--- config.mk ---
export PLATFORM = ihp-sg13g2
export DESIGN_NAME = jram_sequencer
export DESIGN_NICKNAME = d
export VERILOG_FILES = /design/src/rtl/jram_sequencer.sv
export SDC_FILE = /design/constraint.sdc
export NUM_CORES = 1
export LEC_CHECK = 0
export BUFFER_PORTS_ARGS = -buffer_cell sg13g2_buf_2
export CELL_PAD_IN_SITES_DETAIL_PLACEMENT = 0
export CELL_PAD_IN_SITES_GLOBAL_PLACEMENT = 1
export CORE_MARGIN = 20
export CORE_UTILIZATION = 41
export CTS_CLUSTER_DIAMETER = 100
export CTS_CLUSTER_SIZE = 5
export DETAILED_ROUTE_END_ITERATION = 10
export HOLD_SLACK_MARGIN = 0.05
export PLACE_DENSITY = 0.88
export SKIP_LAST_GASP = 1
export SYNTH_ARGS = -nofsm -noshare
export SYNTH_HDL_FRONTEND = slang
export SYNTH_SLANG_ARGS = --single-unit
export TNS_END_PERCENT = 30
--- constraint.sdc ---
create_clock -name CLK -period 1.9 [get_ports CLK]
set_clock_uncertainty 0.1 [all_clocks]
set_input_delay 0.095 -clock CLK [delete_from_list [all_inputs] [get_ports CLK]]
set_output_delay 0.095 -clock CLK [all_outputs]
set_load 0.005 [all_outputs]
--- src/rtl/jram_sequencer.sv ---
// jram_sequencer: two-requester round-robin controller driving the jRAM
// control pins (MAR address, MAR set, RAM set, RAM enable).
// Every access runs MAR -> STROBE (STROBE_CYCLES) -> RESP -> IDLE.
// All jRAM-facing outputs, RSP_* and BUSY are registered from the next
// state so that no combinational glitch reaches the gate-level latches.
// REQ_READY is the only combinational output.
// Optional build macro JRAM_SEQ_CLEAR_EN: after reset, sweep zeros into every
// address before entering IDLE.
module jram_sequencer #(
  parameter int unsigned STROBE_CYCLES = 1,
  parameter int unsigned AW            = 8,
  parameter int unsigned DW            = 8
) (
  input  logic              CLK,
  input  logic              RESET,
  input  logic [1:0]        REQ_VALID,
  input  logic [1:0]        REQ_WE,
  input  logic [2*AW-1:0]   REQ_ADDR,
  input  logic [2*DW-1:0]   REQ_WDATA,
  output logic [1:0]        REQ_READY,
  output logic [1:0]        RSP_VALID,
  output logic [DW-1:0]     RSP_DATA,
  output logic              BUSY,
  output logic [AW-1:0]     RAM_MAR,
  output logic              RAM_SA,
  output logic [DW-1:0]     RAM_BUS_OUT,
  output logic              RAM_S,
  output logic              RAM_E,
  input  logic [DW-1:0]     RAM_BUS_IN
);

  typedef enum logic [1:0] {
    ST_IDLE,
    ST_MAR,
    ST_STROBE,
    ST_RESP
  } state_t;

  localparam logic [3:0] CNT_LOAD = 4'(STROBE_CYCLES - 1);

  state_t          state_q, state_d;
  logic            rr_q, rr_d;
  logic            gnt_q, gnt_d;
  logic            we_q, we_d;
  logic [AW-1:0]   addr_q, addr_d;
  logic [DW-1:0]   wdata_q, wdata_d;
  logic [DW-1:0]   rdata_q, rdata_d;
  logic [3:0]      cnt_q, cnt_d;

  logic [AW-1:0]   mar_q, mar_d;
  logic            sa_q, sa_d;
  logic            s_q, s_d;
  logic            e_q, e_d;
  logic [DW-1:0]   bus_out_q, bus_out_d;
  logic [1:0]      rsp_valid_q, rsp_valid_d;
  logic [DW-1:0]   rsp_data_q, rsp_data_d;
  logic            busy_q, busy_d;

  logic            gsel;
  logic            sweep_pending;

`ifdef JRAM_SEQ_CLEAR_EN
  logic            sweep_q, sweep_d;
  logic            clr_done_q, clr_done_d;
  assign sweep_pending = !clr_done_q;
`else
  assign sweep_pending = 1'b0;
`endif

  assign RAM_MAR     = mar_q;
  assign RAM_SA      = sa_q;
  assign RAM_S       = s_q;
  assign RAM_E       = e_q;
  assign RAM_BUS_OUT = bus_out_q;
  assign RSP_VALID   = rsp_valid_q;
  assign RSP_DATA    = rsp_data_q;
  assign BUSY        = busy_q;

  // Next-state, grant and next registered-output values.
  always_comb begin
    state_d     = state_q;
    rr_d        = rr_q;
    gnt_d       = gnt_q;
    we_d        = we_q;
    addr_d      = addr_q;
    wdata_d     = wdata_q;
    rdata_d     = rdata_q;
    cnt_d       = cnt_q;
    mar_d       = mar_q;
    sa_d        = 1'b0;
    s_d         = 1'b0;
    e_d         = 1'b0;
    bus_out_d   = '0;
    rsp_valid_d = '0;
    rsp_data_d  = rsp_data_q;
    busy_d      = 1'b0;
    REQ_READY   = '0;
    gsel        = rr_q;
`ifdef JRAM_SEQ_CLEAR_EN
    sweep_d     = sweep_q;
    clr_done_d  = clr_done_q;
`endif

    case (state_q)
      ST_IDLE: begin
        if (sweep_pending) begin
`ifdef JRAM_SEQ_CLEAR_EN
          // Clear sweep reuses the write path with a latched zero write.
          sweep_d = 1'b1;
          we_d    = 1'b1;
          wdata_d = '0;
          addr_d  = '0;
          state_d = ST_MAR;
`endif
        end else if (!RESET && (REQ_VALID != 2'b00)) begin
          gsel            = (REQ_VALID == 2'b11) ? rr_q : REQ_VALID[1];
          REQ_READY[gsel] = 1'b1;
          gnt_d           = gsel;
          we_d            = REQ_WE[gsel];
          addr_d          = gsel ? REQ_ADDR[2*AW-1:AW]  : REQ_ADDR[AW-1:0];
          wdata_d         = gsel ? REQ_WDATA[2*DW-1:DW] : REQ_WDATA[DW-1:0];
          state_d         = ST_MAR;
        end
      end
      ST_MAR: begin
        cnt_d   = CNT_LOAD;
        state_d = ST_STROBE;
      end
      ST_STROBE: begin
        if (cnt_q == '0) begin
          if (!we_q) rdata_d = RAM_BUS_IN;
`ifdef JRAM_SEQ_CLEAR_EN
          if (sweep_q) begin
            if (addr_q == '1) begin
              sweep_d    = 1'b0;
              clr_done_d = 1'b1;
              state_d    = ST_IDLE;
            end else begin
              addr_d  = addr_q + AW'(1);
              state_d = ST_MAR;
            end
          end else
`endif
          state_d = ST_RESP;
        end else begin
          cnt_d = cnt_q - 4'd1;
        end
      end
      ST_RESP: begin
        rr_d    = ~gnt_q;
        state_d = ST_IDLE;
      end
      default: state_d = ST_IDLE;
    endcase

    // Outputs are decoded from the state being entered so they register
    // in step with it.
    busy_d = (state_d != ST_IDLE);
    case (state_d)
      ST_MAR: begin
        mar_d = addr_d;
        sa_d  = 1'b1;
      end
      ST_STROBE: begin
        if (we_d) begin
          s_d       = 1'b1;
          bus_out_d = wdata_d;
        end else begin
          e_d = 1'b1;
        end
      end
      ST_RESP: begin
        rsp_valid_d[gnt_d] = 1'b1;
        rsp_data_d         = we_d ? wdata_d : rdata_d;
      end
      default: ;
    endcase
  end

  // State and registered outputs; synchronous active-high reset.
  always_ff @(posedge CLK) begin
    if (RESET) begin
      state_q     <= ST_IDLE;
      rr_q        <= 1'b0;
      gnt_q       <= 1'b0;
      we_q        <= 1'b0;
      addr_q      <= '0;
      wdata_q     <= '0;
      rdata_q     <= '0;
      cnt_q       <= '0;
      mar_q       <= '0;
      sa_q        <= 1'b0;
      s_q         <= 1'b0;
      e_q         <= 1'b0;
      bus_out_q   <= '0;
      rsp_valid_q <= '0;
      rsp_data_q  <= '0;
      busy_q      <= 1'b0;
`ifdef JRAM_SEQ_CLEAR_EN
      sweep_q     <= 1'b0;
      clr_done_q  <= 1'b0;
`endif
    end else begin
      state_q     <= state_d;
      rr_q        <= rr_d;
      gnt_q       <= gnt_d;
      we_q        <= we_d;
      addr_q      <= addr_d;
      wdata_q     <= wdata_d;
      rdata_q     <= rdata_d;
      cnt_q       <= cnt_d;
      mar_q       <= mar_d;
      sa_q        <= sa_d;
      s_q         <= s_d;
      e_q         <= e_d;
      bus_out_q   <= bus_out_d;
      rsp_valid_q <= rsp_valid_d;
      rsp_data_q  <= rsp_data_d;
      busy_q      <= busy_d;
`ifdef JRAM_SEQ_CLEAR_EN
      sweep_q     <= sweep_d;
      clr_done_q  <= clr_done_d;
`endif
    end
  end

endmodule

--- ihp-sg13g2_excerpts/config.mk ---
# Some lines of ihp-sg13g2/config.mk
# The design's config.mk overrides what is set with ?=.
export DONT_USE_CELLS += \
sg13g2_lgcp_1 \
sg13g2_sighold \
sg13g2_slgcp_1 \
sg13g2_dfrbp_2
export IO_PLACER_V ?= Metal2
export IO_PLACER_H ?= Metal3
export MIN_ROUTING_LAYER    ?= Metal2
export MAX_ROUTING_LAYER    ?= Metal5
--- ihp-sg13g2_excerpts/tech.lef ---
# Some lines of ihp-sg13g2/lef/sg13g2_tech.lef
LAYER Metal1
  TYPE ROUTING ;
  DIRECTION HORIZONTAL ;
  PITCH 0.42 ;
  WIDTH 0.16 ;
END Metal1
LAYER Metal2
  TYPE ROUTING ;
  DIRECTION VERTICAL ;
  PITCH 0.48 ;
  WIDTH 0.20 ;
END Metal2
LAYER Metal3
  TYPE ROUTING ;
  DIRECTION HORIZONTAL ;
  PITCH 0.42 ;
  WIDTH 0.20 ;
END Metal3
LAYER Metal4
  TYPE ROUTING ;
  DIRECTION VERTICAL ;
  PITCH 0.48 ;
  WIDTH 0.20 ;
END Metal4
LAYER Metal5
  TYPE ROUTING ;
  DIRECTION HORIZONTAL ;
  PITCH 0.42 ;
  WIDTH 0.20 ;
END Metal5
# Some lines of ihp-sg13g2/lef/sg13g2_stdcell.lef
SITE CoreSite
  CLASS CORE ;
  SIZE 0.48 BY 3.78 ;
END CoreSite
--- ihp-sg13g2_excerpts/setRC.tcl ---
# Some lines of ihp-sg13g2/setRC.tcl
# Resistance in kohm and capacitance in pF, per um of wire. Final timing uses extracted values instead.
set_layer_rc -layer Metal2 -resistance 2.53519E-03 -capacitance 1.69121E-04
set_layer_rc -layer Metal3 -resistance 1.54329E-03 -capacitance 1.82832E-04
set_layer_rc -layer Metal4 -resistance 6.31424E-04 -capacitance 1.66454E-04
set_layer_rc -layer Metal5 -resistance 6.84051E-04 -capacitance 8.57431E-05
set_wire_rc -signal -resistance 2.07259E-03 -capacitance 1.73072E-04
set_wire_rc -clock -resistance 2.48603E-03 -capacitance 1.44812E-04
--- ihp-sg13g2_excerpts/cells.lib ---
/* Excerpt of the cell library that the flow read, with its values unchanged. It holds, for a
   selection of cell families, the type with the most total area after synthesis of the first run.
   Some cells of the worst setup path after layout of the first run are included. Some of that
   path's arcs have their delay table, with only the index points near the path's slews and loads.
   Of an arc's conditions, only those that set its delay on the path are kept. The other tables are
   samples, cut to their first index points. Other cells, attributes and tables are omitted. */
/* ihp-sg13g2/lib/sg13g2_stdcell_typ_1p20V_25C.lib */
library (sg13g2_stdcell_typ_1p20V_25C) {
  delay_model : table_lookup;
  capacitive_load_unit (1,pf);
  leakage_power_unit : "1pW";
  time_unit : "1ns";
  voltage_unit : "1V";
  nom_temperature : 25;
  nom_voltage : 1.2;
  operating_conditions (sg13g2_stdcell_typ_1p20V_25C) {
    process : 1;
    temperature : 25;
    voltage : 1.2;
  }
  power_lut_template (POWER_7x7ds1) {
    variable_1 : input_transition_time;
    variable_2 : total_output_net_capacitance;
  }
  lu_table_template (TIMING_DELAY_7x7ds1) {
    variable_1 : input_net_transition;
    variable_2 : total_output_net_capacitance;
  }
  power_lut_template (passive_POWER_7x1ds1) {
    variable_1 : input_transition_time;
  }
  cell (sg13g2_a221oi_1) {
    area : 14.5152;
    pin (Y) {
      direction : "output";
      function : "!((A1*A2)+(B1*B2)+C1)";
      timing () {
        related_pin : "B1";
        timing_sense : negative_unate;
        timing_type : combinational;
        when : "(A1 * !A2 * B2 * !C1)";
        cell_rise (TIMING_DELAY_7x7ds1) {
          index_1 ("0.0186, 0.0966");
          index_2 ("0.0234, 0.039, 0.0648");
          values ( \
            "0.296232, 0.433787, 0.660945", \
            "0.32595, 0.464102, 0.691878" \
          );
        }
      }
    }
    pin (A1) {
      direction : "input";
      capacitance : 0.00296655;
      rise_capacitance : 0.00294125;
      fall_capacitance : 0.00299185;
    }
    pin (A2) {
      direction : "input";
      capacitance : 0.00300247;
      rise_capacitance : 0.00305076;
      fall_capacitance : 0.00295419;
    }
    pin (B1) {
      direction : "input";
      capacitance : 0.00292453;
      rise_capacitance : 0.00291621;
      fall_capacitance : 0.00293285;
    }
    pin (B2) {
      direction : "input";
      capacitance : 0.00302059;
      rise_capacitance : 0.00308525;
      fall_capacitance : 0.00295594;
    }
    pin (C1) {
      direction : "input";
      capacitance : 0.0028559;
      rise_capacitance : 0.00293337;
      fall_capacitance : 0.00277843;
    }
  }
  cell (sg13g2_dfrbpq_1) {
    area : 48.9888;
    cell_leakage_power : 510.516;
    pin (Q) {
      direction : "output";
      function : "IQ";
    }
    pin (CLK) {
      direction : "input";
      capacitance : 0.00276968;
      rise_capacitance : 0.00296935;
      fall_capacitance : 0.00253673;
      internal_power () {
        rise_power (passive_POWER_7x1ds1) {
          index_1 ("0.0186, 0.0966, 0.174");
          values ( \
            "0.0110468, 0.0106605, 0.0106869" \
          );
        }
      }
    }
    pin (D) {
      direction : "input";
      capacitance : 0.00141962;
      rise_capacitance : 0.00140953;
      fall_capacitance : 0.00142972;
    }
    pin (RESET_B) {
      direction : "input";
      capacitance : 0.00508666;
      rise_capacitance : 0.00509659;
      fall_capacitance : 0.00507838;
    }
    ff (IQ,IQN) {
      clear : "RESET_B'";
      clocked_on : "CLK";
      next_state : "D";
    }
  }
  cell (sg13g2_dlygate4sd3_1) {
    area : 16.3296;
    pin (X) {
      direction : "output";
      function : "A";
      timing () {
        related_pin : "A";
        timing_sense : positive_unate;
        timing_type : combinational;
        cell_fall (TIMING_DELAY_7x7ds1) {
          index_1 ("0.0186, 0.0966");
          index_2 ("0.001, 0.0234, 0.039");
          values ( \
            "0.35893, 0.437052, 0.476526", \
            "0.402075, 0.480173, 0.51913" \
          );
        }
      }
    }
    pin (A) {
      direction : "input";
      capacitance : 0.00150175;
      rise_capacitance : 0.00148316;
      fall_capacitance : 0.00152035;
    }
  }
  cell (sg13g2_mux2_1) {
    area : 18.144;
    cell_leakage_power : 246.339;
    pin (X) {
      direction : "output";
      function : "(!S*A0)+(S*A1)";
      timing () {
        related_pin : "S";
        timing_sense : negative_unate;
        timing_type : combinational;
        when : "(A0 * !A1)";
        cell_fall (TIMING_DELAY_7x7ds1) {
          index_1 ("0.0966, 0.174, 0.3294");
          index_2 ("0.001, 0.0234, 0.039");
          values ( \
            "0.171992, 0.237997, 0.274246", \
            "0.193266, 0.259153, 0.295551", \
            "0.223782, 0.289763, 0.326061" \
          );
        }
      }
      internal_power () {
        related_pin : "S";
        rise_power (POWER_7x7ds1) {
          index_1 ("0.0186, 0.0966, 0.174");
          index_2 ("0.001, 0.0234, 0.039");
          values ( \
            "0.00907677, 0.00945737, 0.00948487", \
            "0.00898543, 0.00934673, 0.00940513", \
            "0.00895423, 0.00924473, 0.00930633" \
          );
        }
      }
    }
    pin (A0) {
      direction : "input";
      capacitance : 0.00278055;
      rise_capacitance : 0.00282301;
      fall_capacitance : 0.00273808;
    }
    pin (A1) {
      direction : "input";
      capacitance : 0.00288461;
      rise_capacitance : 0.0029269;
      fall_capacitance : 0.00284232;
    }
    pin (S) {
      direction : "input";
      capacitance : 0.00505031;
      rise_capacitance : 0.00509659;
      fall_capacitance : 0.00500403;
    }
  }
  cell (sg13g2_nor3_1) {
    area : 9.072;
    cell_leakage_power : 95.0841;
    pin (Y) {
      direction : "output";
      function : "!(A+B+C)";
    }
    pin (A) {
      direction : "input";
      capacitance : 0.00301098;
      rise_capacitance : 0.00297013;
      fall_capacitance : 0.00305182;
    }
    pin (B) {
      direction : "input";
      capacitance : 0.00302226;
      rise_capacitance : 0.00301265;
      fall_capacitance : 0.00303188;
    }
    pin (C) {
      direction : "input";
      capacitance : 0.00289876;
      rise_capacitance : 0.00297618;
      fall_capacitance : 0.00282134;
    }
  }
  cell (sg13g2_o21ai_1) {
    area : 9.072;
    pin (Y) {
      direction : "output";
      function : "!((A1+A2)*B1)";
      timing () {
        related_pin : "A2";
        timing_sense : negative_unate;
        timing_type : combinational;
        cell_rise (TIMING_DELAY_7x7ds1) {
          index_1 ("0.0186, 0.0966, 0.174");
          index_2 ("0.001, 0.0234");
          values ( \
            "0.0584838, 0.216364", \
            "0.0878974, 0.251992", \
            "0.108542, 0.286795" \
          );
        }
      }
    }
    pin (A1) {
      direction : "input";
      capacitance : 0.00337155;
      rise_capacitance : 0.00346418;
      fall_capacitance : 0.00327892;
    }
    pin (A2) {
      direction : "input";
      capacitance : 0.0033406;
      rise_capacitance : 0.00352754;
      fall_capacitance : 0.00315366;
    }
    pin (B1) {
      direction : "input";
      capacitance : 0.00320963;
      rise_capacitance : 0.00329962;
      fall_capacitance : 0.00311964;
    }
  }
  cell (sg13g2_or3_1) {
    area : 12.7008;
    pin (X) {
      direction : "output";
      function : "(A+B+C)";
      timing () {
        related_pin : "C";
        timing_sense : positive_unate;
        timing_type : combinational;
        cell_fall (TIMING_DELAY_7x7ds1) {
          index_1 ("0.0186, 0.0966, 0.174");
          index_2 ("0.0234, 0.039");
          values ( \
            "0.18736, 0.225768", \
            "0.216676, 0.254781", \
            "0.241043, 0.27962" \
          );
        }
      }
    }
    pin (A) {
      direction : "input";
      capacitance : 0.00259423;
      rise_capacitance : 0.00260481;
      fall_capacitance : 0.00258366;
    }
    pin (B) {
      direction : "input";
      capacitance : 0.00252763;
      rise_capacitance : 0.00256438;
      fall_capacitance : 0.00249088;
    }
    pin (C) {
      direction : "input";
      capacitance : 0.00240308;
      rise_capacitance : 0.00249939;
      fall_capacitance : 0.00230678;
    }
  }
}
== Word-level counts from Yosys, hierarchy flattened ==
Cells that the tools add are included.

* Bitwise operators: 4
* Muxes and demuxes: 31
* Reductions and logical operators: 13
* Equal/unequal tests: 8
* Magnitude comparators: 4
* Add/subtract/negate cells: 1

{| class="wikitable"
|+ Operators by type and width
! operator !! number
|-
| 8-bit 2-to-1 mux || 10
|-
| 1-bit 2-to-1 mux || 12
|-
| 2-bit equality test, second input constant || 5
|-
| 2-bit 2-to-1 mux || 4
|-
| 2-bit one-hot mux with 4 select lines || 1
|-
| 4-bit one-hot mux with 2 select lines || 1
|-
| 2-bit nonzero test || 3
|-
| 2-bit by 1-bit equality test with 1-bit output, second input constant || 2
|-
| 4-bit zero test || 1
|-
| 1-bit by 2-bit less-than comparator with 1-bit output, second input constant || 2
|-
| 4-bit 2-to-1 mux || 1
|-
| 1-bit NOT || 4
|-
| 2-bit OR reduction || 2
|-
| 4-bit by 1-bit subtractor with 4-bit output, second input constant || 1
|-
| 1-bit logical AND || 3
|-
| 3-bit OR reduction || 1
|-
| 1-bit demux with 1-bit select || 2
|-
| 1-bit >= comparator, second input constant || 2
|-
| 2-bit zero test || 1
|-
| 2-bit != test, second input constant || 1
|-
| 2-bit AND reduction || 1
|-
| 1-bit zero test || 1
|}

* Output and inout port bits: 32
* Logic and storage cells: 77
* Bits of input ports: 46
* Register bits: 63

== Longest topological paths before layout ==
Gate-level depths: netlist of the first run.

* Depth in word-level cells: 8
* Gate-level depth with buffers: 8
* Gate-level depth less buffers: 5

== Worst setup path after synthesis of the first run ==
No wires, ideal clock.

* Path type: reg-to-reg
* Start point: reg state_q[1]
* End point: reg rsp_data_q[7], in the netlist RSP_DATA[7]
* Setup time: 0.128 ns
* Arrival: 1.129 ns
* Clock period less this slack: 1.357 ns
* Stages on the path, launching flop included: 9
* Data required time: 1.672 ns
* Path buffers: 3
* Path slack: 0.543 ns
* Path through: dfrbpq_1 > buf_8 > or3_1 > a21o_1 > buf_4 > a221oi_1 > buf_4 > mux2_1 > o21ai_1

* Cells in the longest elaborated chain, start to end: 3
* Elaborated cells between the ends (all ways): 12
* Those cells by class: eq/ne (4); mux (7); reduce/logical (1)

{| class="wikitable"
|+ RTL lines
! what !! line !! RTL
|-
| start, declared || 41 || <nowiki>state_t state_q, state_d;</nowiki>
|-
| start signal, assigned || 204 || <nowiki>state_q <= state_d;</nowiki>
|-
| 2-bit equality test (tied with other cells) || 104 || <nowiki>case (state_q)</nowiki>
|-
| 2-bit one-hot mux with 4 select lines (tied with other cells) || 104 ||
|-
| 2-bit equality test / 8-bit 2-to-1 mux (equally long branches) || 159, 174 ||
|-
| end signal, assigned || 218 || <nowiki>rsp_data_q <= rsp_data_d;</nowiki>
|-
| end, declared || 56 || <nowiki>logic [DW-1:0] rsp_data_q, rsp_data_d;</nowiki>
|}

Parallel ways exist; a longest one is shown, timed or not.
A chain may end at the register's enable or synchronous reset.

== Worst setup path in the final report of the first run ==
* Start point: in RESET
* End point: reg rsp_data_q[6], in the netlist RSP_DATA[6]

* Cells in the longest elaborated chain, start to end: 5
* Elaborated cells between the ends (all ways): 10
* Those cells by class: eq/ne (1); mux (7); reduce/logical (2)

{| class="wikitable"
|+ RTL lines
! what !! line !! RTL
|-
| start, declared || 15 || <nowiki>input logic RESET,</nowiki>
|-
| 1-bit zero test || 115 || <nowiki>end else if (!RESET && (REQ_VALID != 2'b00)) begin</nowiki>
|-
| 1-bit logical AND || 115 ||
|-
| 2-bit 2-to-1 mux (tied with other cells) || 115 ||
|-
| 2-bit one-hot mux with 4 select lines (tied with other cells) || 104 ||
|-
| 2-bit equality test / 8-bit 2-to-1 mux (equally long branches) || 159, 174 ||
|}

Parallel ways exist; a longest one is shown, timed or not.

== Cells and area after synthesis of the first run, for the excerpt's cell types ==
{| class="wikitable"
|+ Instances and area
! library cell !! number !! total area (µm²)
|-
| dfrbpq_1 || 55 || 2694.4
|-
| mux2_1 || 16 || 290.3
|-
| nor3_1 || 23 || 208.7
|-
| a221oi_1 || 9 || 130.6
|-
| o21ai_1 || 10 || 90.7
|-
| or3_1 || 2 || 25.4
|-
| types not in the excerpt (22) || 135 || 1122.8
|-
| all cells || 250 || 4562.9
|}

== Worst setup path after layout of the first run, arc by arc ==
Loads are pin plus wire capacitance. Wire resistance can move a delay away from a plain table lookup.

* Path type: input-to-reg
* Arrival at the input port: 0.0950 ns

{| class="wikitable"
|+ Arcs
! library cell !! timing arc !! edge in and out !! input wire delay (ns) !! input slew (ns) !! fanout !! load (pF) !! cell delay (ns) !! output arrival (ns)
|-
| dlygate4sd3_1 || A -> X || fall -> fall || 0.0000 || 0.0001 || 1 || 0.0034 || 0.3570 || 0.4520
|-
| buf_2 || A -> X || fall -> fall || 0.0000 || 0.0380 || 4 || 0.0131 || 0.0863 || 0.5384
|-
| or3_1 || C -> X || fall -> fall || 0.0001 || 0.0326 || 5 || 0.0258 || 0.1982 || 0.7367
|-
| a21o_1 || B1 -> X || fall -> fall || 0.0004 || 0.0996 || 6 || 0.0271 || 0.1968 || 0.9340
|-
| a221oi_1 || B1 -> Y || fall -> rise || 0.0002 || 0.0958 || 5 || 0.0242 || 0.3328 || 1.2670
|-
| buf_1 || A -> X || rise -> rise || 0.0004 || 0.3552 || 8 || 0.0356 || 0.2401 || 1.5074
|-
| mux2_1 || S -> X || rise -> fall || 0.0004 || 0.1517 || 1 || 0.0039 || 0.1956 || 1.7034
|-
| o21ai_1 || A2 -> Y || fall -> rise || 0.0000 || 0.0406 || 1 || 0.0040 || 0.0882 || 1.7916
|}

* Arrival: 1.7917 ns
* Data required time: 1.9034 ns
* Path slack: 0.1117 ns

==> impl_metrics.py, run 1 <==
metrics = {
    "critical_path": {
        "path_delay_family": "buffers and inverters",
        "start_kind": "primary input",
        "criticalPathCategory": "primary input to flop",
        "crit_required_ps": 1900,
        "cp.buffers_inverters": 3,
        "slowest_delay_ps": 360,
        "crit_chain": "dlygate4sd3_1 -> buf_2 -> or3_1 -> a21o_1 -> a221oi_1 -> buf_1 -> mux2_1 -> o21ai_1",
        "cp_slowest_cell": "dlygate4sd3_1",
        "end_kind": "flop",
        "path_max_fanout": 8,
        "cp.arrival_ps": 1790,
    },
    "grt": {
        "grt_start_max_net_pins": 9,
        "grt_antenna_before_repair": 0,
        "grt_usage_pct": 6.54,
        "grt_overflow": 0,
        "grt_pass1_wl_um": 15300,
        "grt_pass1_vias": 2324,
    },
    "final_layout": {
        "nFillCells": 586,
        "post-route-util_pct": 58.1,
        "final_nets": 468,
        "design_area_um2": 6230,
        "syn2layout_area_growth_pct": 36.6,
        "multi_input_area_um2": 1560,
        "drive_gt1_share_pct": 21.4,
        "fin_cells": 421,
        "regArea_um2": 2690,
        "diodes": 0,
    },
    "die": {
        "die_w_um": 145,
        "dieArea_um2": 21200,
        "start_util_pct": 42.5,
        "io_pins": 78,
        "rows": 27,
        "nWellTaps": 0,
        "fp.dieH_um": 145,
        "core_um2": 10700,
    },
    "logic_synthesis": {
        "syn_inst": 250,
        "yosysSeqAreaShare_pct": 59.1,
        "syn_area_um2": 4560,
        "ys_seq_elements": 55,
        "synth_cell_types": 28,
        "yosysWarnings": 1,
        "syn_avg_cell_area_um2": 18.3,
    },
    "cts": {
        "cts-root-buf": "buf_4",
        "cts_tree": "built",
        "cts_buffers": 9,
        "cts_max_path_buffers": 2,
        "htree_levels": 3,
        "clk_pin_slew_ps": 50,
        "cts_sinks": 55,
        "cts_setup_buffers": 0,
        "insertion_delay_ps": 240,
    },
    "route": {
        "vias": 2118,
        "drtPass1Iterations": 4,
        "wl_per_cell_um": 23.4,
        "first_iter_violations": 116,
        "routed_wl_um": 9860,
        "antenna_left": 0,
        "via_per_inst": 5.03,
        "drc": 0,
    },
    "sta": {
        "fin_crit_sh_pct": 94.1,
        "rsz0062_at_grt": "false",
        "drv_fanout": 0,
        "slew_headroom_pct": 85.8,
        "setup_violations": 0,
        "hold_viol_final": 0,
        "slew_violations": 0,
        "max_freq_mhz": 559,
        "period_minus_slack_ps": 1790,
        "final.setup.tns_ps": 0,
        "timing.hold.ws_ps": 52.1,
        "tightestPinTransition_ps": 355,
    },
    "pwr": {
        "pwr-share-clk_pct": 13.9,
        "power.density_nw_per_um2": 477,
        "p_leak_nw": 314,
        "sequentialPowerShare_pct": 62.3,
        "internal-power_mw": 2.32,
        "sw_frac_of_total_pct": 22.0,
        "p_comb_share_pct": 23.8,
        "power_switching_uw": 653,
        "ir_drop_mv": 6.71,
    },
    "place": {
        "io_buffers": 77,
        "gp_congestion": 0.530,
        "dp_hpwl_um": 7590,
        "dp_cells": 382,
        "placed_area_um2": 5620,
    },
    "run_status": {
        "status": "finished clean",
    },
    "flow_run": {
        "cap_violations": 0,
    },
    "min_path": {
        "hold_path.class": "primary input to flop",
    },
}
layout by cell type (no fill, tap or decap), types with 3 or more instances in the layout:
cell	instances
buf_1	22
nand2_1	26
a22oi_1	9
o21ai_1	10
buf_4	9
inv_1	22
nor2b_1	4
nand2b_1	3
mux2_1	16
tiehi	55
dlygate4sd3_1	29
a221oi_1	9
dfrbpq_1	55
nor2_1	24
buf_2	77
nor3_1	22
a21oi_1	13
worst paths after layout:
kind	startpoint	end	slack, ps	cells after the start
setup reg to reg	state_q[0]	RSP_DATA[6]	160	6
setup / recovery	RESET	RSP_DATA[6]	110	8
hold reg to reg	RSP_DATA[0]	RSP_DATA[0]	190	2
hold / removal	REQ_WDATA[11]	wdata_q[3]	50	3
worst register-to-register path, stage by stage, from the launching register on:
cell	delay, ps
dfrbpq_1	220
or3_1	230
a21o_1	200
a221oi_1	330
buf_1	240
mux2_1	200
o21ai_1	90
metrics by stage:
stage | setup WS, ps | total power, mW
after detailed placement | 196 | 2.53
after floorplan | 543 | 2.33
final | 112 | 2.97
after global routing | 28.1 | 3.11
after CTS | 117 | 2.99
after global placement | 245 | 2.51
cells in the mapped netlist:
master    instances  share of area [%]
and2_1            2               0.40
nor2b_1           4               0.80
or2_1             2               0.40
a21o_1            1               0.28
o21ai_1          10                2.0
a221oi_1          9                2.9
dfrbpq_1         55                 59
nand2b_1          3               0.60
buf_4             2               0.64
a21oi_1          13                2.6
and3_1            1               0.28
nand3b_1          1               0.28
nand2_1          26                4.1
tiehi             1               0.16
a22oi_1           9                2.1
nand2b_2          1               0.32
nor3_1           23                4.6
mux2_1           16                6.4
nor4_1            2               0.48
nor4_2            1               0.48
nor2_1           24                3.8
buf_1            11                1.7
or3_1             2               0.56
nor3_2            1               0.36
buf_2             7                1.4
xnor2_1           1               0.32
buf_8             1               0.52
inv_1            21                2.5
layer usage:
metal	wire length (µm)	GRT usage (%)
Metal2	5270	16.3
Metal3	4450	10.6
Metal4	140	0
Metal5	0	0
repair_timing:
item,CTS,global route
endpoints found under the setup margin,0,1
resized for setup,0,1
endpoints found under the hold margin,22,0
hold buffers,29,0
power by group through the flow:
stage	clock [mW]	sequential [mW]	combinational, mW
floorplan	0	1.86	0.475
global placement	0	1.87	0.643
detailed placement	0	1.88	0.650
CTS	0.434	1.85	0.707
global route	0.465	1.86	0.784
finish	0.413	1.85	0.709
area by class of cell:
type,count,share of cell area (%)
flip-flops and latches,55,43.2
clock buffers,9,2.10
repair buffers,128,21.4
inverters,21,1.83
clock inverters,1,0.0873
tie cells,55,6.40
multi-input cells,152,25.0
state kept, by name, indices dropped and copies added, names as in the netlist:
name         cells
RAM_BUS_OUT      8
RAM_MAR          8
RSP_DATA         8
rdata_q          8
wdata_q          8
cnt_q            4
RSP_VALID        2
state_q          2
BUSY             1
RAM_E            1
RAM_S            1
RAM_SA           1
gnt_q            1
rr_q             1
we_q             1
logic make-up (layout without fill, tap and decap cells):
kind of cell / Yosys count / count (layout) / share of synthesized area, %
and+or+nand+nor: 93 / 93 / 17.5
DFF: 55 / 55 / 59.1
AOI/OAI and AO/OA: 42 / 42 / 9.85
buffers and inverters: 42 / 159 / 6.80
muxes: 16 / 16 / 6.36
other: 1 / 55 / 0.159
xor gates and xnor gates: 1 / 1 / 0.318
No activity file was read; power rests on OpenSTA's default activity.
==> inputs of run 2 (changes only) <==
--- a/config.mk
+++ b/config.mk
@@ -9,12 +9,13 @@
 export CELL_PAD_IN_SITES_DETAIL_PLACEMENT = 0
 export CELL_PAD_IN_SITES_GLOBAL_PLACEMENT = 1
 export CORE_MARGIN = 20
-export CORE_UTILIZATION = 41
+export CORE_UTILIZATION = 42
+export CTS_BUF_LIST = sg13g2_buf_8
 export CTS_CLUSTER_DIAMETER = 100
 export CTS_CLUSTER_SIZE = 5
 export DETAILED_ROUTE_END_ITERATION = 10
 export HOLD_SLACK_MARGIN = 0.05
-export PLACE_DENSITY = 0.88
+export PLACE_DENSITY = 0.9
 export SKIP_LAST_GASP = 1
 export SYNTH_ARGS = -nofsm -noshare
 export SYNTH_HDL_FRONTEND = slang
==> run 2 against run 1 <==
Compared with the run above:
- non-clock buffer count decreased by 17
- count of clock-buffer cells in the layout unchanged
- routed wire length decreased by 9.8%
- sequential power about the same
- combinational power decreased by 6.9%
- worst setup slack improved by 120 ps
- die area decreased by 1.7%
- global-route usage decreased by 0.59 points
- via count decreased by 2.4%
- clock power increased by 48%
- critical path depth decreased by 2
- final cell count decreased by 4.0%
- critical path type is now flop to flop
- largest cell class unchanged
- highest routed layer unchanged
==> impl_metrics.py, run 2 (synthesis results as in run 1) <==
metrics = {
    "grt": {
        "grt_start_max_net_pins": 9,
        "grt_pass1_vias": 2117,
        "grt_pass1_wl_um": 13700,
        "grt_usage_pct": 5.96,
        "grt_antenna_before_repair": 0,
        "grt_overflow": 0,
    },
    "pwr": {
        "p_leak_nw": 296,
        "sw_frac_of_total_pct": 21.1,
        "power_switching_uw": 661,
        "pwr-share-clk_pct": 19.5,
        "p_total_mw": 3.14,
        "sequentialPowerShare_pct": 59.5,
        "power.density_nw_per_um2": 520,
        "p_comb_share_pct": 21.0,
        "internal-power_mw": 2.48,
        "ir_drop_mv": 4.44,
    },
    "final_layout": {
        "fin_cells": 404,
        "mostFrequentLayoutCell": "buf_2",
        "post-route-util_pct": 59.3,
        "nFillCells": 528,
        "design_area_um2": 6040,
        "final_nets": 451,
        "diodes": 0,
        "mostFrequentLayoutCells": "78 x buf_2, 55 x dfrbpq_1, 55 x tiehi",
        "drive_gt1_share_pct": 22.3,
        "syn2layout_area_growth_pct": 32.4,
    },
    "sta": {
        "tightestPinTransition_ps": 331,
        "setup_violations": 0,
        "drv_fanout": 0,
        "final.setup.tns_ps": 0,
        "max_freq_mhz": 598,
        "slew_violations": 0,
        "rsz0062_at_grt": "false",
        "slew_headroom_pct": 86.8,
        "period_minus_slack_ps": 1670,
        "fin_ws_ps": 228,
        "timing.hold.ws_ps": 58.6,
        "hold_viol_final": 0,
        "fin_crit_sh_pct": 88.0,
    },
    "route": {
        "first_iter_violations": 96,
        "drtPass1Iterations": 4,
        "antenna_left": 0,
        "wl_per_cell_um": 22.0,
        "vias": 2068,
        "via_per_inst": 5.12,
        "routed_wl_um": 8890,
        "drc": 0,
    },
    "die": {
        "start_util_pct": 44.8,
        "io_pins": 78,
        "die_w_um": 144,
        "core_um2": 10200,
        "fp.dieH_um": 144,
        "nWellTaps": 0,
        "dieArea_um2": 20800,
        "rows": 26,
    },
    "cts": {
        "clk_pin_slew_ps": 30,
        "cts_tree": "built",
        "cts-root-buf": "buf_8",
        "cts_sinks": 55,
        "cts_max_path_buffers": 2,
        "insertion_delay_ps": 170,
        "cts_buffers": 9,
        "htree_levels": 3,
    },
    "critical_path": {
        "criticalPathCategory": "flop to flop",
        "end_kind": "flop",
        "cp.arrival_ps": 1620,
        "start_kind": "flop",
        "crit_required_ps": 1850,
        "path_max_fanout": 8,
    },
    "place": {
        "dp_hpwl_um": 7050,
        "gp_congestion": 0.512,
        "placed_area_um2": 5610,
        "dp_cells": 381,
        "io_buffers": 77,
        "preCtsSetupSlack_ps": 236,
    },
    "run_status": {
        "status": "finished clean",
    },
    "min_path": {
        "hold_path.class": "primary input to flop",
    },
    "flow_run": {
        "cap_violations": 0,
    },
}
run 2: path summary, 6_finish.rpt:
path | end | slack [ps] | startpoint | depth (start not counted)
worst max-delay path | RAM_MAR[0] | 230 | state_q[1] | 6
worst min-delay path | RAM_MAR[7] | 60 | REQ_ADDR[7] | 3
worst max register to register | RAM_MAR[0] | 230 | state_q[1] | 6
worst min register to register | RSP_DATA[5] | 190 | RSP_DATA[5] | 2
run 2: timing repair:
item                                   4_1_cts  5_1_grt
endpoints found under the hold margin        7        0
setup buffers                                0        0
hold buffers                                13        0
gates resized for setup                      0        0
run 2: power by group through the flow:
stage | registers [mW] | clock network (mW) | logic (mW)
after floorplan | 1.86 | 0 | 0.475
after global placement | 1.88 | 0 | 0.621
after detailed placement | 1.88 | 0 | 0.628
after CTS | 1.87 | 0.629 | 0.662
after global routing | 1.88 | 0.666 | 0.733
final | 1.87 | 0.612 | 0.660
run 2: cell type report:
class	count	area, µm²	area share (%)
clock buffers	9	212	3.51
flip-flops and latches	55	2690	44.6
clock inverters	1	5.44	0.0901
tie cells	55	399	6.61
repair buffers	111	1070	17.6
multi-input cells	152	1550	25.7
inverters	21	114	1.89
run 2: critical path, cell delays in order (launching register included):
cell	delay, ps
dfrbpq_1	240
or3_1	230
nor3_2	180
buf_1	200
a22oi_1	100
dlygate4sd3_1	410
a21oi_1	70
run 2: metal layers:
metal   vias to the layer above  wire (µm)  global-route usage [%]
Metal1                     1142          -                       -
Metal2                      905       5010                    15.9
Metal3                       21       3810                    8.79
Metal4                        0         74                       0
Metal5                        -          0                       0
==> inputs of run 3 (changes only) <==
--- a/config.mk
+++ b/config.mk
@@ -8,7 +8,6 @@
 export BUFFER_PORTS_ARGS = -buffer_cell sg13g2_buf_2
 export CELL_PAD_IN_SITES_DETAIL_PLACEMENT = 0
 export CELL_PAD_IN_SITES_GLOBAL_PLACEMENT = 1
-export CORE_MARGIN = 20
 export CORE_UTILIZATION = 42
 export CTS_BUF_LIST = sg13g2_buf_8
 export CTS_CLUSTER_DIAMETER = 100
==> constraint.sdc (replaced) <==
create_clock -name CLK -period 1.6 [get_ports CLK]
set_clock_uncertainty 0.1 [all_clocks]
set_input_delay 0.08 -clock CLK [delete_from_list [all_inputs] [get_ports CLK]]
set_output_delay 0.08 -clock CLK [all_outputs]
set_load 0.005 [all_outputs]
==> run 3 against run 2 <==
Compared with the run above:
- fmax up 10%
- worst setup slack worse by 140 ps
- hold slack worse by 1.9 ps
- via count up 3.1%
- clock power up 20%
- flip-flop and latch count unchanged
- largest cell class unchanged
==> impl_metrics.py, run 3 (synthesis results as in run 1) <==
metrics = {
    "run_status": {
        "status": "finished clean",
    },
    "critical_path": {
        "criticalPathCategory": "flop to flop",
        "cp.arrival_ps": 1460,
        "start_kind": "flop",
        "rr_startpoint": "state_q[0]",
        "regToRegSetupSlack_ps": 90,
        "crit_required_ps": 1540,
        "r2r_cells": 5,
        "end_kind": "flop",
        "path_max_fanout": 6,
        "reg2reg_to": "RAM_MAR[7]",
    },
    "route": {
        "drc": 0,
        "drtPass1Iterations": 4,
        "antenna_left": 0,
        "via_per_inst": 5.14,
        "routed_wl_um": 9410,
        "first_iter_violations": 124,
        "vias": 2133,
        "wl_per_cell_um": 22.7,
    },
    "min_path": {
        "min_to": "rdata_q[4]",
        "hold_path.class": "primary input to flop",
        "hold_start": "RAM_BUS_IN[4]",
        "hold_depth": 4,
    },
    "place": {
        "dp_cells": 388,
        "io_buffers": 77,
        "dp_hpwl_um": 7330,
        "gp_congestion": 0.483,
        "preCtsSetupSlack_ps": 96.6,
    },
    "sta": {
        "setup_violations": 0,
        "hold_viol_final": 0,
        "rsz0062_at_grt": "true",
        "fin_crit_sh_pct": 94.6,
        "slew_violations": 0,
        "final.setup.tns_ps": 0,
        "fin_ws_ps": 85.7,
        "period_minus_slack_ps": 1510,
        "max_freq_mhz": 660,
        "drv_fanout": 0,
        "slew_headroom_pct": 87.3,
        "tightestPinTransition_ps": 318,
    },
    "pwr": {
        "p_leak_nw": 307,
        "power.density_nw_per_um2": 610,
        "ir_drop_mv": 21.4,
    },
    "die": {
        "die_w_um": 139,
        "fp.dieH_um": 139,
        "start_util_pct": 43.1,
        "core_um2": 10600,
        "io_pins": 78,
        "rows": 27,
        "nWellTaps": 0,
        "dieArea_um2": 19400,
    },
    "cts": {
        "cts-root-buf": "buf_8",
        "cts_max_path_buffers": 2,
        "cts_sinks": 55,
        "cts_setup_buffers": 0,
        "clk_pin_slew_ps": 30,
        "cts_tree": "built",
        "htree_levels": 3,
        "insertion_delay_ps": 170,
        "cts-resized-gates": 0,
        "cts_buffers": 9,
    },
    "grt": {
        "grt_pass1_vias": 2192,
        "grt_overflow": 0,
        "grt_start_max_net_pins": 9,
        "grt_usage_pct": 6.74,
        "grt_pass1_wl_um": 14400,
        "grt_antenna_before_repair": 0,
    },
    "final_layout": {
        "regArea_um2": 2690,
        "mostFrequentLayoutCells": "77 x buf_2, 55 x dfrbpq_1, 55 x tiehi",
        "diodes": 0,
        "syn2layout_area_growth_pct": 35.1,
        "mostFrequentLayoutCell": "buf_2",
        "fin_cells": 415,
        "nFillCells": 580,
        "drive_gt1_share_pct": 21.7,
        "final_nets": 462,
        "post-route-util_pct": 58.2,
        "multi_input_area_um2": 1550,
    },
    "flow_run": {
        "cap_violations": 0,
    },
}
-- run 3: cell types whose count changed in the layout (fill, tap and decap cells not counted) --
cell           change
buf_2              -1
dlygate4sd3_1      +4
buf_1              +7
buf_4              +1
-- run 3: how the worst max path moves through the flow --
| stage | start | end | slack [ps] | cells after the start |
|---|---|---|---|---|
| after detailed placement | state_q[0] | RSP_DATA[0] | 100 | 6 |
| final | state_q[0] | RAM_MAR[7] | 90 | 5 |
| after global routing | state_q[0] | RAM_MAR[7] | -30 | 5 |
| after CTS | state_q[0] | RAM_MAR[1] | 70 | 5 |
| after floorplan | state_q[1] | RSP_DATA[7] | 240 | 8 |
| after global placement | state_q[0] | RAM_E | 180 | 7 |
-- run 3: worst max-delay path: stages, from the launching register on --
cell	delay, ps
dfrbpq_1	220
or3_1	230
nor3_1	240
a22oi_1	120
dlygate4sd3_1	400
a21oi_1	70
-- run 3: where the power goes --
part	switching [mW]	total, mW	internal, mW
registers	0.0672	2.21	2.15
logic	0.426	0.815	0.389
clock network	0.317	0.733	0.416
-- run 3: metal layers --
| metal | GRT usage (%) | part of all wire [%] | wire length [µm] |
|---|---|---|---|
| Metal5 | 0 | 0 | 0 |
| Metal4 | 0.169 | 2.5 | 232 |
| Metal3 | 9.87 | 41 | 3820 |
| Metal2 | 18.0 | 57 | 5360 |
-- run 3: final cells by class --
type                       instances  share of cell area, %
sequential                        55                   43.7
clock inverter                     1                 0.0883
tie                               55                   6.48
inverter                          21                   1.85
timing repair buffer             122                   19.3
clock buffer                       9                   3.44
multi-input combinational        152                   25.2
-- run 3: metrics by stage --
step           hold WS [ps]  area, µm²  power [mW]
2_1_floorplan           116       4960        2.77
6_report               56.7       6160        3.76
3_5_place_dp            169       5670        3.02
5_1_grt                50.6       6160        3.93
4_1_cts                51.0       6160        3.78
3_3_place_gp            173       5670        2.99
-- run 3: repair_timing --
action / CTS / global route
hold buffers: 17 / 0
setup endpoints to repair: 0 / 2
endpoints found under the hold margin: 11 / 0
